$ cat config.mk
export PLATFORM = ihp-sg13g2
export DESIGN_NAME = seg7_scan_ctrl
export DESIGN_NICKNAME = d
export VERILOG_FILES = /design/src/rtl/seg7_pkg.sv /design/src/rtl/seg7_next_digit.sv /design/src/rtl/seg7_scan_ctrl.sv
export SDC_FILE = /design/constraint.sdc
export NUM_CORES = 1
export LEC_CHECK = 0
export ABC_AREA = 0
export ABC_CLOCK_PERIOD_IN_PS = 1700
export BUFFER_PORTS_ARGS = -buffer_cell sg13g2_buf_2
export CORE_UTILIZATION = 55
export DETAILED_ROUTE_END_ITERATION = 10
export PLACE_DENSITY = 0.79
export SLEW_MARGIN = 20
export SYNTH_ARGS = -nofsm -noshare
export SYNTH_HDL_FRONTEND = slang
export SYNTH_SLANG_ARGS = --single-unit
$ cat constraint.sdc
create_clock -name clk -period 1.7 [get_ports clk]
set_input_delay 0.17 -clock clk [delete_from_list [all_inputs] [get_ports clk]]
set_output_delay 0.17 -clock clk [all_outputs]
set_load 0.005 [all_outputs]
$ cat src/rtl/seg7_pkg.sv
// rtl/seg7_pkg.sv - shared types and constants for the seg7 scan controller
package seg7_pkg;

  localparam int NUM_DIGITS = 6;

  typedef logic [2:0] digit_t;
  typedef logic [2:0] seg_t;

  typedef enum logic [1:0] {
    IDLE = 2'd0,
    SHOW = 2'd1,
    GAP  = 2'd2
  } state_t;

endpackage

$ cat src/rtl/seg7_next_digit.sv
// rtl/seg7_next_digit.sv - combinational round-robin finder for the next enabled digit
module seg7_next_digit
  import seg7_pkg::*;
(
  input  logic [NUM_DIGITS-1:0] mask,
  input  digit_t                ptr,
  output digit_t                next_idx,
  output logic                  found,
  output logic                  wrapped
);

  // Walk candidates from farthest to nearest so the nearest enabled digit after
  // ptr wins; offset NUM_DIGITS lands back on ptr itself (single-digit case).
  always_comb begin
    next_idx = ptr;
    found    = 1'b0;
    wrapped  = 1'b0;
    for (int k = NUM_DIGITS; k >= 1; k--) begin
      int j;
      j = (int'(ptr) + k) % NUM_DIGITS;
      if (mask[j]) begin
        next_idx = digit_t'(j);
        found    = 1'b1;
        wrapped  = (digit_t'(j) <= ptr);
      end
    end
  end

endmodule

$ cat src/rtl/seg7_scan_ctrl.sv
// rtl/seg7_scan_ctrl.sv - time-multiplexed 6-digit scan controller with blanking gap
module seg7_scan_ctrl
  import seg7_pkg::*;
#(
  parameter int DIV     = 1000,
  parameter int GAP_CYC = 16
) (
  input  logic       clk,
  input  logic       rst_n,
  input  logic       run,
  input  logic       wr_en,
  input  logic [2:0] wr_addr,
  input  logic [2:0] wr_data,
  input  logic       mask_wr,
  input  logic [5:0] mask_data,
  output logic [2:0] seg_idx,
  output logic [2:0] digit_idx,
  output logic       blank,
  output logic       frame_done
);

  localparam int MAXC = (DIV > GAP_CYC) ? DIV : GAP_CYC;
  localparam int CW   = (MAXC > 1) ? $clog2(MAXC) : 1;
  localparam logic [CW-1:0] DIV_LAST = CW'(DIV - 1);
  localparam logic [CW-1:0] GAP_LAST = CW'(GAP_CYC - 1);

  state_t                  state, state_n;
  logic [CW-1:0]           cnt, cnt_n;
  digit_t                  ptr_n;
  seg_t                    seg_n;
  logic                    blank_n, fd_n;
  seg_t                    regs [NUM_DIGITS];
  logic [NUM_DIGITS-1:0]   mask;

  digit_t                  find_ptr, nxt;
  logic                    found, wrapped;

  // From IDLE, searching after the last digit yields the lowest enabled digit.
  assign find_ptr = (state == IDLE) ? digit_t'(NUM_DIGITS - 1) : digit_idx;

  seg7_next_digit u_next (
    .mask     (mask),
    .ptr      (find_ptr),
    .next_idx (nxt),
    .found    (found),
    .wrapped  (wrapped)
  );

  // Register file and enable mask; out-of-range addresses are dropped.
  always_ff @(posedge clk or negedge rst_n) begin
    if (!rst_n) begin
      for (int i = 0; i < NUM_DIGITS; i++) regs[i] <= '0;
      mask <= '1;
    end else begin
      if (wr_en && (wr_addr < 3'(NUM_DIGITS))) regs[wr_addr] <= wr_data;
      if (mask_wr) mask <= mask_data;
    end
  end

  // Next-state and next-output logic; seg_idx only reloads on SHOW entry.
  always_comb begin
    state_n = state;
    cnt_n   = cnt;
    ptr_n   = digit_idx;
    seg_n   = seg_idx;
    fd_n    = 1'b0;
    if (!run) begin
      state_n = IDLE;
      cnt_n   = '0;
    end else begin
      unique case (state)
        IDLE: begin
          if (found) begin
            state_n = SHOW;
            cnt_n   = '0;
            ptr_n   = nxt;
            seg_n   = regs[nxt];
          end
        end
        SHOW: begin
          if (cnt == DIV_LAST) begin
            state_n = GAP;
            cnt_n   = '0;
          end else begin
            cnt_n = cnt + 1'b1;
          end
        end
        GAP: begin
          if (cnt == GAP_LAST) begin
            cnt_n = '0;
            if (found) begin
              state_n = SHOW;
              ptr_n   = nxt;
              seg_n   = regs[nxt];
              fd_n    = wrapped;
            end else begin
              state_n = IDLE;
            end
          end else begin
            cnt_n = cnt + 1'b1;
          end
        end
        default: begin
          state_n = IDLE;
          cnt_n   = '0;
        end
      endcase
    end
    blank_n = (state_n != SHOW);
  end

  // State, counter and registered outputs.
  always_ff @(posedge clk or negedge rst_n) begin
    if (!rst_n) begin
      state      <= IDLE;
      cnt        <= '0;
      digit_idx  <= '0;
      seg_idx    <= '0;
      blank      <= 1'b1;
      frame_done <= 1'b0;
    end else begin
      state      <= state_n;
      cnt        <= cnt_n;
      digit_idx  <= ptr_n;
      seg_idx    <= seg_n;
      blank      <= blank_n;
      frame_done <= fd_n;
    end
  end

endmodule
Yosys cells after proc, flatten, opt, wreduce, memory -nomap -nowiden

Cells that the tools add are included.

Add/subtract/negate cells: 7
Divide/modulo/power cells: 6
$lt $le $gt $ge: 16
Eq/ne operators: 7
Mux-type cells: 64
Bitwise gates (word level): 2
Reductions and logical operators: 5

Operators with widths:

| kind                  | number |
|---|---|
| $lt 32x5->1 const B   | 6 |
| $mod 32x4->32 const B | 6 |
| $mux 3                | 14 |
| $mux 10               | 4 |
| $pmux 10 s3           | 1 |
| $mux 1                | 29 |
| $bmux 1 s3            | 6 |
| $bwmux 18             | 1 |
| $le 3x3->1            | 6 |
| $add 3x3->4 const B   | 3 |
| $pmux 3 s2            | 2 |
| $add 10x1->10 const B | 1 |
| $eq 10x10->1 const B  | 1 |
| $eq 10x4->1 const B   | 1 |
| $bmux 3 s3            | 1 |
| $demux 3 s3           | 1 |
| $add 3x2->4 const B   | 2 |
| $ge 4x4->1 const B    | 2 |
| $mux 2                | 4 |
| $not 3->4             | 2 |
| $pmux 2 s3            | 1 |
| $add 3x1->4 const B   | 1 |
| $lt 4x1->1 const B    | 1 |
| $lt 3x3->1 const B    | 1 |
| other kinds (9)       | 10 |

Flip-flop bits (word level): 44
Bits of input ports: 17
Output and inout bits: 8
Logic and storage cells: 120

Logic depth before layout (Yosys ltp)

Gate-level depths: netlist of run 1.

Word-level depth: 20
Mapped depth: 12
Gate-level depth less buffers: 9

Hierarchy

From an unflattened synthesis of run 1, not the netlist that was laid out.

Cells, all modules: 350
Area total of the unflattened synthesis: 5850.8 sq um

By module, submodules not included:

| module          | times used | cells an instance | area each (sq um) | sequential area each (sq um) |
|---|---|---|---|---|
| seg7_scan_ctrl  | 1          | 203               | 3944.3            | 2155.5 |
| seg7_next_digit | 1          | 147               | 1906.5            | 0.0 |

Least setup slack after synthesis of run 1

OpenSTA, ideal clock, no wires.

Path type: register to register
Start point: register digit_idx[1]
End point: register seg_idx[0]
Setup time: 119 ps
Arrival: 1674 ps
Required time: 1581 ps
Path slack: -93 ps
Stages on the path, launching flop included: 12
Buffers on the path: 2
Period minus slack after synthesis: 1793 ps
Cell sequence: dfrbpq_1 buf_8 xnor2_1 mux2_1 a221oi_1 a21oi_2 a221oi_1 o21ai_1 buf_4 and2_2 a221oi_1 nand3b_1

Longest elaborated chain between the ends: 19
Elaborated cells on any way between the ends: 50
Those cells by class: add/sub: 6; div: 6; mux: 37; bitwise: 1

Ends and longest elaborated chain:

| what                                      | line                                       | source |
|---|---|---|
| start, declared                           | seg7_scan_ctrl.sv:17                       | `output logic [2:0] digit_idx,` |
| start signal, assigned                    | seg7_scan_ctrl.sv:124                      | `digit_idx <= ptr_n;` |
| $mux 3 *                                  | seg7_scan_ctrl.sv:39                       | `assign find_ptr = (state == IDLE) ? digit_t'(NUM_DIGITS - 1) : digit_idx;` |
| $add 3x3->4                               | seg7_next_digit.sv:20                      | `j = (int'(ptr) + k) % NUM_DIGITS;` |
| $mod 32x4->32                             | seg7_next_digit.sv:20                      |  |
| $bmux 1 s3                                | seg7_next_digit.sv:21                      | `if (mask[j]) begin` |
| $mux 1 (not written as such) (2 in a row) | seg7_next_digit.sv:21                      |  |
| $mux 3 (6 in a row)                       | seg7_next_digit.sv:21                      |  |
| $not 3->4 (not written as such)           | seg7_scan_ctrl.sv:77, seg7_scan_ctrl.sv:94 |  |
| $bmux 3 s3                                | seg7_scan_ctrl.sv:77, seg7_scan_ctrl.sv:94 |  |
| $mux 3 (not written as such) (2 in a row) | seg7_scan_ctrl.sv:77, seg7_scan_ctrl.sv:94 |  |
| $mux 3 *                                  | seg7_scan_ctrl.sv:73, seg7_scan_ctrl.sv:91 |  |
| $mux 3                                    | seg7_scan_ctrl.sv:89                       | `if (cnt == GAP_LAST) begin` |
| $pmux 3 s2 *                              | seg7_scan_ctrl.sv:71                       | `unique case (state)` |
| end signal, assigned                      | seg7_scan_ctrl.sv:125                      | `seg_idx <= seg_n;` |
| end, declared                             | seg7_scan_ctrl.sv:16                       | `output logic [2:0] seg_idx,` |

Mark *: on every way between the ends. The rest lies on a longest branch, timed or not. The select of a mux whose other input is x is not followed.
A chain may end at the register's enable or synchronous reset.

Worst setup path after layout of run 1

Start point: register digit_idx[1]
End point: register seg_idx[1]

Same word-level chain as after synthesis.

==> impl_metrics.ini, run 1 <==
[yosys]
mappedNetlistArea_um2 = 5240
synth_top_area_share_pct = 41.1
yosysMostFrequentCell = o21ai_1
dominantRegCellSynth = dfrbpq_1
synth_common_cells = o21ai_1, dfrbpq_1, nor2_1
ys_ff_latch = 44
seq_area_frac_synth_pct = 41.1
avgSynthCellArea_um2 = 14.7
yosys.area.top_type = dfrbpq_1
synth_area_leaders = dfrbpq_1, o21ai_1, mux2_1
netlist_instances = 356
ys_types = 33
yosysWarnings = 1
synth_nets = 373

[cells_and_area]
fin_util_pct = 70.4
finalInstanceArea_um2 = 6450
insertedDiodeCount = 0
area_growth_pct = 23.0
layout-drive-gt1-share_pct = 16.6
nNetsFinal = 503

[sta]
relSlewSlack_pct = 89.4
hold_viol_final = 0
rsz0062_at_grt = true
fmax_mhz = 543
fin_crit_ps = 1840
drv_fanout = 0
worstMarginPinSlew_ps = 266
fin_ws_ps = -140
setup_viol = 16
fin_crit_sh_pct = 108
skew_ps = 7.17
report.final.slew_viol_count = 0

[job]
drv_cap = 0

[min_path]
hold_class = input port to flip-flop
whs_path_depth = 2
hold_path_end = mask[0]
hp-start = mask_data[0]

[die]
io_pins = 25
fp.coreArea_um2 = 9160
die_x_um = 133
row_count = 25
die_h_um = 133
die_area_um2 = 17600
tap_cells = 0
initial_core_util_pct = 57.2

[worst_setup_path]
worstPathCellList = buf_8, nand3b_1, buf_2, buf_1, a21o_1, nand4_1, or4_1, nor4_2, nand3b_1, nand3b_1, a221oi_1, nand3b_1
critPathKind = flip-flop to flip-flop
cp-startpoint = digit_idx[1]
crit_fanout = 7
rr_worst_depth = 12
end_kind = flip-flop
reg2reg_from = digit_idx[1]
worstSetupStartpointType = flip-flop
critPathMaxStageDelay_ps = 240
cp_slowest_cell = dfrbpq_2
crit_arrival_ps = 1940
r2r_slack_ps = -140
crit_required_ps = 1800
path_common_cell = nand3b_1
path_buf_inv = 3
crit_family = simple AND/OR/NAND/NOR gates
r2r_end = seg_idx[1]

[detailed_routing]
wl_per_cell_um = 22.4
drc_errors = 0
route.vias.total = 3083
vias_per_cell = 6.32
drtIter0Drc = 295
ant_nets = 0
drt-pass1-iter-count = 5
finalWirelength_mm = 10.9

[clock_network]
cts.sinks = 44
cts-buffers-inserted = 9
clk_pin_slew_ps = 40
clock_path_buffers = 2
ctsHoldBuffers = 0
cts_root_buffer = buf_4
htree_levels = 3
clkLatencyLatePin_ps = 230
cts_tree = done

[placed_design]
placed_cell_area_um2 = 6060
preCtsSetupSlack_ps = -119
portBuffers = 24
gp_congestion = 0.540
place_hpwl_mm = 8.36

[power_and_ir_drop]
leakagePower_nw = 208
p_per_area_nw_per_um2 = 637
ir_worst_vdd_mv = 8.34

[global_routing]
grt_max_degree = 9
grt_overflow_total = 0
antenna_found_initial = 0
track_usage_pct = 8.63
grt_pass1_wl_mm = 17.5
first_global_vias = 2933

[outcome]
violations = negative setup slack
outcome = finished with violations
-- power by group --
| part | switching [W] | internal (W) |
|---|---|---|
| Sequential | 0.0000960 | 0.00164 |
| Combinational | 0.00101 | 0.000944 |
| Clock | 0.000226 | 0.000202 |
-- final cells by class --
| type | instances | area, µm² |
|---|---|---|
| clock buffer | 9 | 131 |
| clock inverter | 4 | 21.8 |
| fill | 434 | 2710 |
| inverter | 19 | 103 |
| multi-input combinational | 277 | 2900 |
| sequential | 44 | 2160 |
| timing repair buffer | 135 | 1140 |
-- metal layers --
metal	up-vias	track usage (%)	wire, µm
Metal1	1554	-	-
Metal2	1353	23.5	5760
Metal3	166	12.0	4280
Metal4	10	0.482	881
Metal5	-	0	19
-- timing repair --
item | CTS | global route
pin swaps | 14 | 11
gates resized for setup | 11 | 9
setup endpoints to repair | 14 | 19
setup buffers | 8 | 12
-- flip-flops by register name (all words and copies together) (netlist names) --
name / flops
digit_idx: 3
state: 2
seg_idx: 3
frame_done: 1
blank: 1
mask: 6
regs: 18
cnt: 10
-- how the worst max path moves through the flow --
stage | end | slack (ps) | cells past startpoint
2_1_floorplan | seg_idx[0] | -90 | 11
3_3_place_gp | seg_idx[1] | -120 | 12
3_5_place_dp | cnt[5] | -120 | 11
4_1_cts | seg_idx[1] | -60 | 11
5_1_grt | seg_idx[1] | -270 | 10
6_report | seg_idx[1] | -140 | 12
-- cells by family after synthesis --
logic type	share of synthesized area, %
AND/OR/NAND/NOR	25.8
flip-flops	41.1
buffers and inverters	4.84
XOR/XNOR	1.38
multiplexers	7.99
AO/OA/AOI/OAI	18.9
-- through the flow --
stage / power (W) / hold WS [ps] / std cells / TNS [ps]
floorplan: 0.00284 / 242 / 356 / -420
global placement: 0.00347 / 288 / 455 / -784
detailed placement: 0.00351 / 298 / 455 / -1360
CTS: 0.00401 / 61.6 / 476 / -508
global route: 0.00436 / 45.5 / 488 / -4020
finish: 0.00411 / 73.9 / 488 / -1680
-- cell usage in the layout (no fill, tap or decap), types with 3 or more instances in the layout --
cell,count
buf_1,84
buf_2,46
o21ai_1,45
dfrbpq_1,42
nor2_1,39
nand2_1,30
inv_1,23
a21oi_1,22
mux2_1,21
nand2b_1,12
a221oi_1,10
buf_4,10
and2_1,9
a22oi_1,9
nand3b_1,9
nor2b_1,8
nor3_1,8
nand3_1,6
nand4_1,5
a21oi_2,5
a21o_1,5
nand2_2,5
and3_1,5
nor4_1,4
buf_8,4
nor4_2,3
xnor2_1,3
Note: power is estimated with default switching activity, not from simulation.
==> run 2, diff against run 1 <==
ABC_CLOCK_PERIOD_IN_PS = not set   (was 1700)
CORE_UTILIZATION = 60   (was 55)
PLACE_DENSITY = 0.82   (was 0.79)
clock period = 1.8 ns   (was 1.7 ns; I/O delays follow)
==> impl_metrics.ini, run 2 (same netlist as run 1, synthesis figures left out) <==
[outcome]
outcome = finished with violations
violations = negative setup slack

[detailed_routing]
ant_nets = 0
wl_per_cell_um = 25.3
finalWirelength_mm = 11.4
route.vias.total = 3122
drt-pass1-iter-count = 5
vias_per_cell = 6.89
drtIter0Drc = 406
drc_errors = 0

[worst_setup_path]
crit_required_ps = 1900
end_kind = flip-flop
critPathKind = flip-flop to flip-flop
worstSetupStartpointType = flip-flop
crit_arrival_ps = 1930
r2r_slack_ps = -30
crit_fanout = 8

[cells_and_area]
regMostFlops = regs
layout_commonest_cell = buf_1
final_cell_mix = buf_1, o21ai_1, dfrbpq_1
stdcell_count = 453
nNetsFinal = 468
largest_reg_flops = 18
area_growth_pct = 17.9
reg_top3 = regs: 18 flops, cnt: 10 flops, mask: 6 flops
layout-drive-gt1-share_pct = 16.3
insertedDiodeCount = 0
finalInstanceArea_um2 = 6180

[die]
initial_core_util_pct = 62.1
die_x_um = 128
fp.coreArea_um2 = 8450
row_count = 24
die_h_um = 128
tap_cells = 0
io_pins = 25
die_area_um2 = 16500

[placed_design]
portBuffers = 24
place_inst = 425
place_hpwl_mm = 8.58
preCtsSetupSlack_ps = -107
gp_congestion = 0.548
placed_cell_area_um2 = 5800

[global_routing]
antenna_found_initial = 0
busiest_layer = Metal2
metal2_usage_pct = 25.8
grt_overflow_total = 0
first_global_vias = 2963
grt_pass1_wl_mm = 18.3
track_usage_pct = 9.86
grt_max_degree = 9
metal4_usage_pct = 1.07
use_metal3_pct = 14.1

[job]
drv_cap = 0

[sta]
hold_viol_final = 0
report.final.slew_viol_count = 0
rsz0062_at_grt = true
relSlewSlack_pct = 89.0
fin_crit_sh_pct = 101
fmax_mhz = 548
skew_ps = 4.30
setup_viol = 3
worstMarginPinSlew_ps = 276
fin_hold_ws_ps = 83.4
fin_crit_ps = 1830
fin_ws_ps = -26.5
finalSetupTns_ps = -69.1
drv_fanout = 0

[clock_network]
cts_root_buffer = buf_4
clock_path_buffers = 2
cts.sinks = 44
cts_tree = done
htree_levels = 3
cts-buffers-inserted = 9
clk_pin_slew_ps = 40
clkLatencyLatePin_ps = 220
ctsHoldBuffers = 0

[power_and_ir_drop]
p_per_area_nw_per_um2 = 619
ir_worst_vdd_mv = 7.60
leakagePower_nw = 177

[min_path]
hold_class = input port to flip-flop
## run 2: cell count changes in the layout (fill, tap and decap cells not counted), sizes merged
| cell | before | now |
|---|---|---|
| buf | 144 | 109 |
## run 2: report_power, final
group | total, W | switching (W) | internal [W]
Clock | 0.000403 | 0.000212 | 0.000190
Combinational | 0.00180 | 0.000981 | 0.000818
Sequential | 0.00163 | 0.0000806 | 0.00155
## run 2: final timing paths
check | startpoint | end | cells past startpoint
max in group asynchronous | rst_n | mask[4] | 3
min in group asynchronous | rst_n | regs[15] | 1
hold reg to reg | cnt[3] | cnt[3] | 2
hold / removal | mask_data[1] | mask[1] | 2
setup reg to reg | digit_idx[1] | seg_idx[0] | 11
setup / recovery | digit_idx[1] | seg_idx[0] | 11
## run 2: through the flow
stage / power (W) / utilization, %
floorplan: 0.00268 / -
global placement: 0.00315 / 68.6
detailed placement: 0.00320 / 68.6
CTS: 0.00367 / 71.5
global route: 0.00403 / 73.2
finish: 0.00383 / 73.2
## run 2: what timing repair did
item | in CTS | in global routing
endpoints found under the setup margin | 10 | 16
setup buffers | 7 | 12
resized for setup | 9 | 22
pin swaps | 3 | 28
## run 2: layout make-up
type                            count  area (µm²)
Timing Repair Buffer              100         869
Inverter                           19         103
Clock buffer                        9         131
Sequential cell                    44        2160
Clock inverter                      4        21.8
Fill cell                         395        2270
Multi-Input combinational cell    277        2900
## run 2: worst max-delay path, stage by stage (launching register included)
cell	delay [ps]
dfrbpq_2	220
buf_8	90
nand3b_1	80
buf_1	100
a21oi_1	130
nor4_2	240
o21ai_1	100
a21o_1	140
a21oi_2	140
mux2_1	200
a221oi_1	160
nand3b_1	100
## run 2: metal layers
layer   wire length, µm  share of wire [%]
Metal5               15               0.13
Metal4             1170                 10
Metal3             4640                 41
Metal2             5610                 49
==> run 3, diff against run 2 <==
CORE_MARGIN = 20   (was not set)
==> impl_metrics.ini, run 3 (same netlist as run 1, synthesis figures left out) <==
[outcome]
outcome = finished with violations
violations = negative setup slack

[clock_network]
ctsHoldBuffers = 0
cts_tree = done
clkLatencyLatePin_ps = 230
clk_pin_slew_ps = 50
cts-buffers-inserted = 9
cts.sinks = 44
clock_path_buffers = 2
htree_levels = 3
cts_root_buffer = buf_4

[sta]
fin_ws_ps = -106
rsz0062_at_grt = true
drv_fanout = 0
fin_hold_ws_ps = 74.5
report.final.slew_viol_count = 0
fin_crit_sh_pct = 106
relSlewSlack_pct = 89.2
fin_crit_ps = 1910
fmax_mhz = 525
worstMarginPinSlew_ps = 271
setup_viol = 12
hold_viol_final = 0
skew_ps = 5.54

[job]
drv_cap = 0

[worst_setup_path]
critPathMaxStageDelay_ps = 260
critPathKind = flip-flop to flip-flop
worstSetupStartpointType = flip-flop
cp_slowest_cell = a221oi_1
path_common_cell = buf_1
crit_family = compound AO/OA/AOI/OAI gates
crit_required_ps = 1910
crit_arrival_ps = 2020
worstPathCellList = buf_2, nor2b_2, mux2_1, a221oi_1, buf_1, a21oi_2, nor3_1, o21ai_1, buf_1, buf_1, a21oi_2, o21ai_1, nand3b_1
end_kind = flip-flop
crit_fanout = 7
path_buf_inv = 4

[min_path]
hold_class = input port to flip-flop

[cells_and_area]
layout_commonest_cell = buf_1
reg_top3 = regs: 18 flops, cnt: 10 flops, mask: 6 flops
largest_reg_flops = 18
insertedDiodeCount = 0
nNetsFinal = 488
area_growth_pct = 21.8
fin_util_pct = 75.6
stdcell_count = 473
layout-drive-gt1-share_pct = 17.8
finalInstanceArea_um2 = 6380
final_cell_mix = buf_1, o21ai_1, dfrbpq_1
regMostFlops = regs

[global_routing]
grt_overflow_total = 0
track_usage_pct = 9.12
grt_max_degree = 9
first_global_vias = 2912
antenna_found_initial = 0
grt_pass1_wl_mm = 18.2

[power_and_ir_drop]
leakagePower_nw = 169
ir_worst_vdd_mv = 10.5
p_per_area_nw_per_um2 = 614
power_w = 0.00392

[placed_design]
gp_congestion = 0.503
portBuffers = 24
placed_cell_area_um2 = 5780
place_hpwl_mm = 8.43
place_inst = 426

[die]
io_pins = 25
fp.coreArea_um2 = 8450
row_count = 24
initial_core_util_pct = 62.1
die_h_um = 133
die_x_um = 133
tap_cells = 0
die_area_um2 = 17800

[detailed_routing]
drtIter0Drc = 349
drc_errors = 0
finalWirelength_mm = 12.1
wl_per_cell_um = 25.6
vias_per_cell = 6.72
route.vias.total = 3178
drt-pass1-iter-count = 4
ant_nets = 0
-- run 3: cell count changes in the layout (fill, tap and decap cells not counted), moves of 3 or more --
cell,change
buf_1,+22
buf_2,-3
nand2_2,+5
nand2_1,-5
dfrbpq_2,+3
dfrbpq_1,-3
-- run 3: cell type report --
| cell class | count | area [µm²] |
|---|---|---|
| clock inverters | 4 | 21.8 |
| clock buffers | 9 | 131 |
| flip-flops and latches | 44 | 2160 |
| repair buffers | 120 | 1030 |
| fillers | 374 | 2060 |
| multi-input cells | 277 | 2930 |
| inverters | 19 | 109 |
-- run 3: report_power, final --
group	switching (W)	internal, W	total (W)
Sequential	0.0000883	0.00155	0.00164
Clock	0.000224	0.000191	0.000415
Combinational	0.00101	0.000860	0.00187
-- run 3: path summary, 6_finish.rpt --
| path | startpoint | end | slack [ps] | cells after the start |
|---|---|---|---|---|
| hold / removal | mask_data[2] | mask[2] | 70 | 2 |
| max in group asynchronous | rst_n | regs[16] | 1120 | 3 |
| setup / recovery | digit_idx[1] | seg_idx[1] | -110 | 13 |
| hold reg to reg | cnt[3] | cnt[3] | 310 | 2 |
| min in group asynchronous | rst_n | state[0] | 180 | 1 |
| setup reg to reg | digit_idx[1] | seg_idx[1] | -110 | 13 |
-- run 3: repair_timing --
item / in CTS / in global routing
setup buffers: 22 / 12
gates resized for setup: 24 / 20
pin swaps: 16 / 30
setup endpoints to repair: 10 / 17
-- run 3: metal layers --
layer	track usage (%)	vias to the layer above	share of wire (%)	routed length (µm)
Metal3	12.2	222	38	4620
Metal4	0.593	12	9.9	1200
Metal5	0.102	-	0.75	91
Metal1	-	1525	-	-
Metal2	25.4	1419	51	6180
-- run 3: through the flow --
step / worst slack (ps) / TNS, ps
3_3_place_gp: -48.4 / -115
2_1_floorplan: 6.77 / 0
3_5_place_dp: -182 / -626
6_report: -106 / -477
4_1_cts: 0.876 / 0
5_1_grt: -199 / -1690
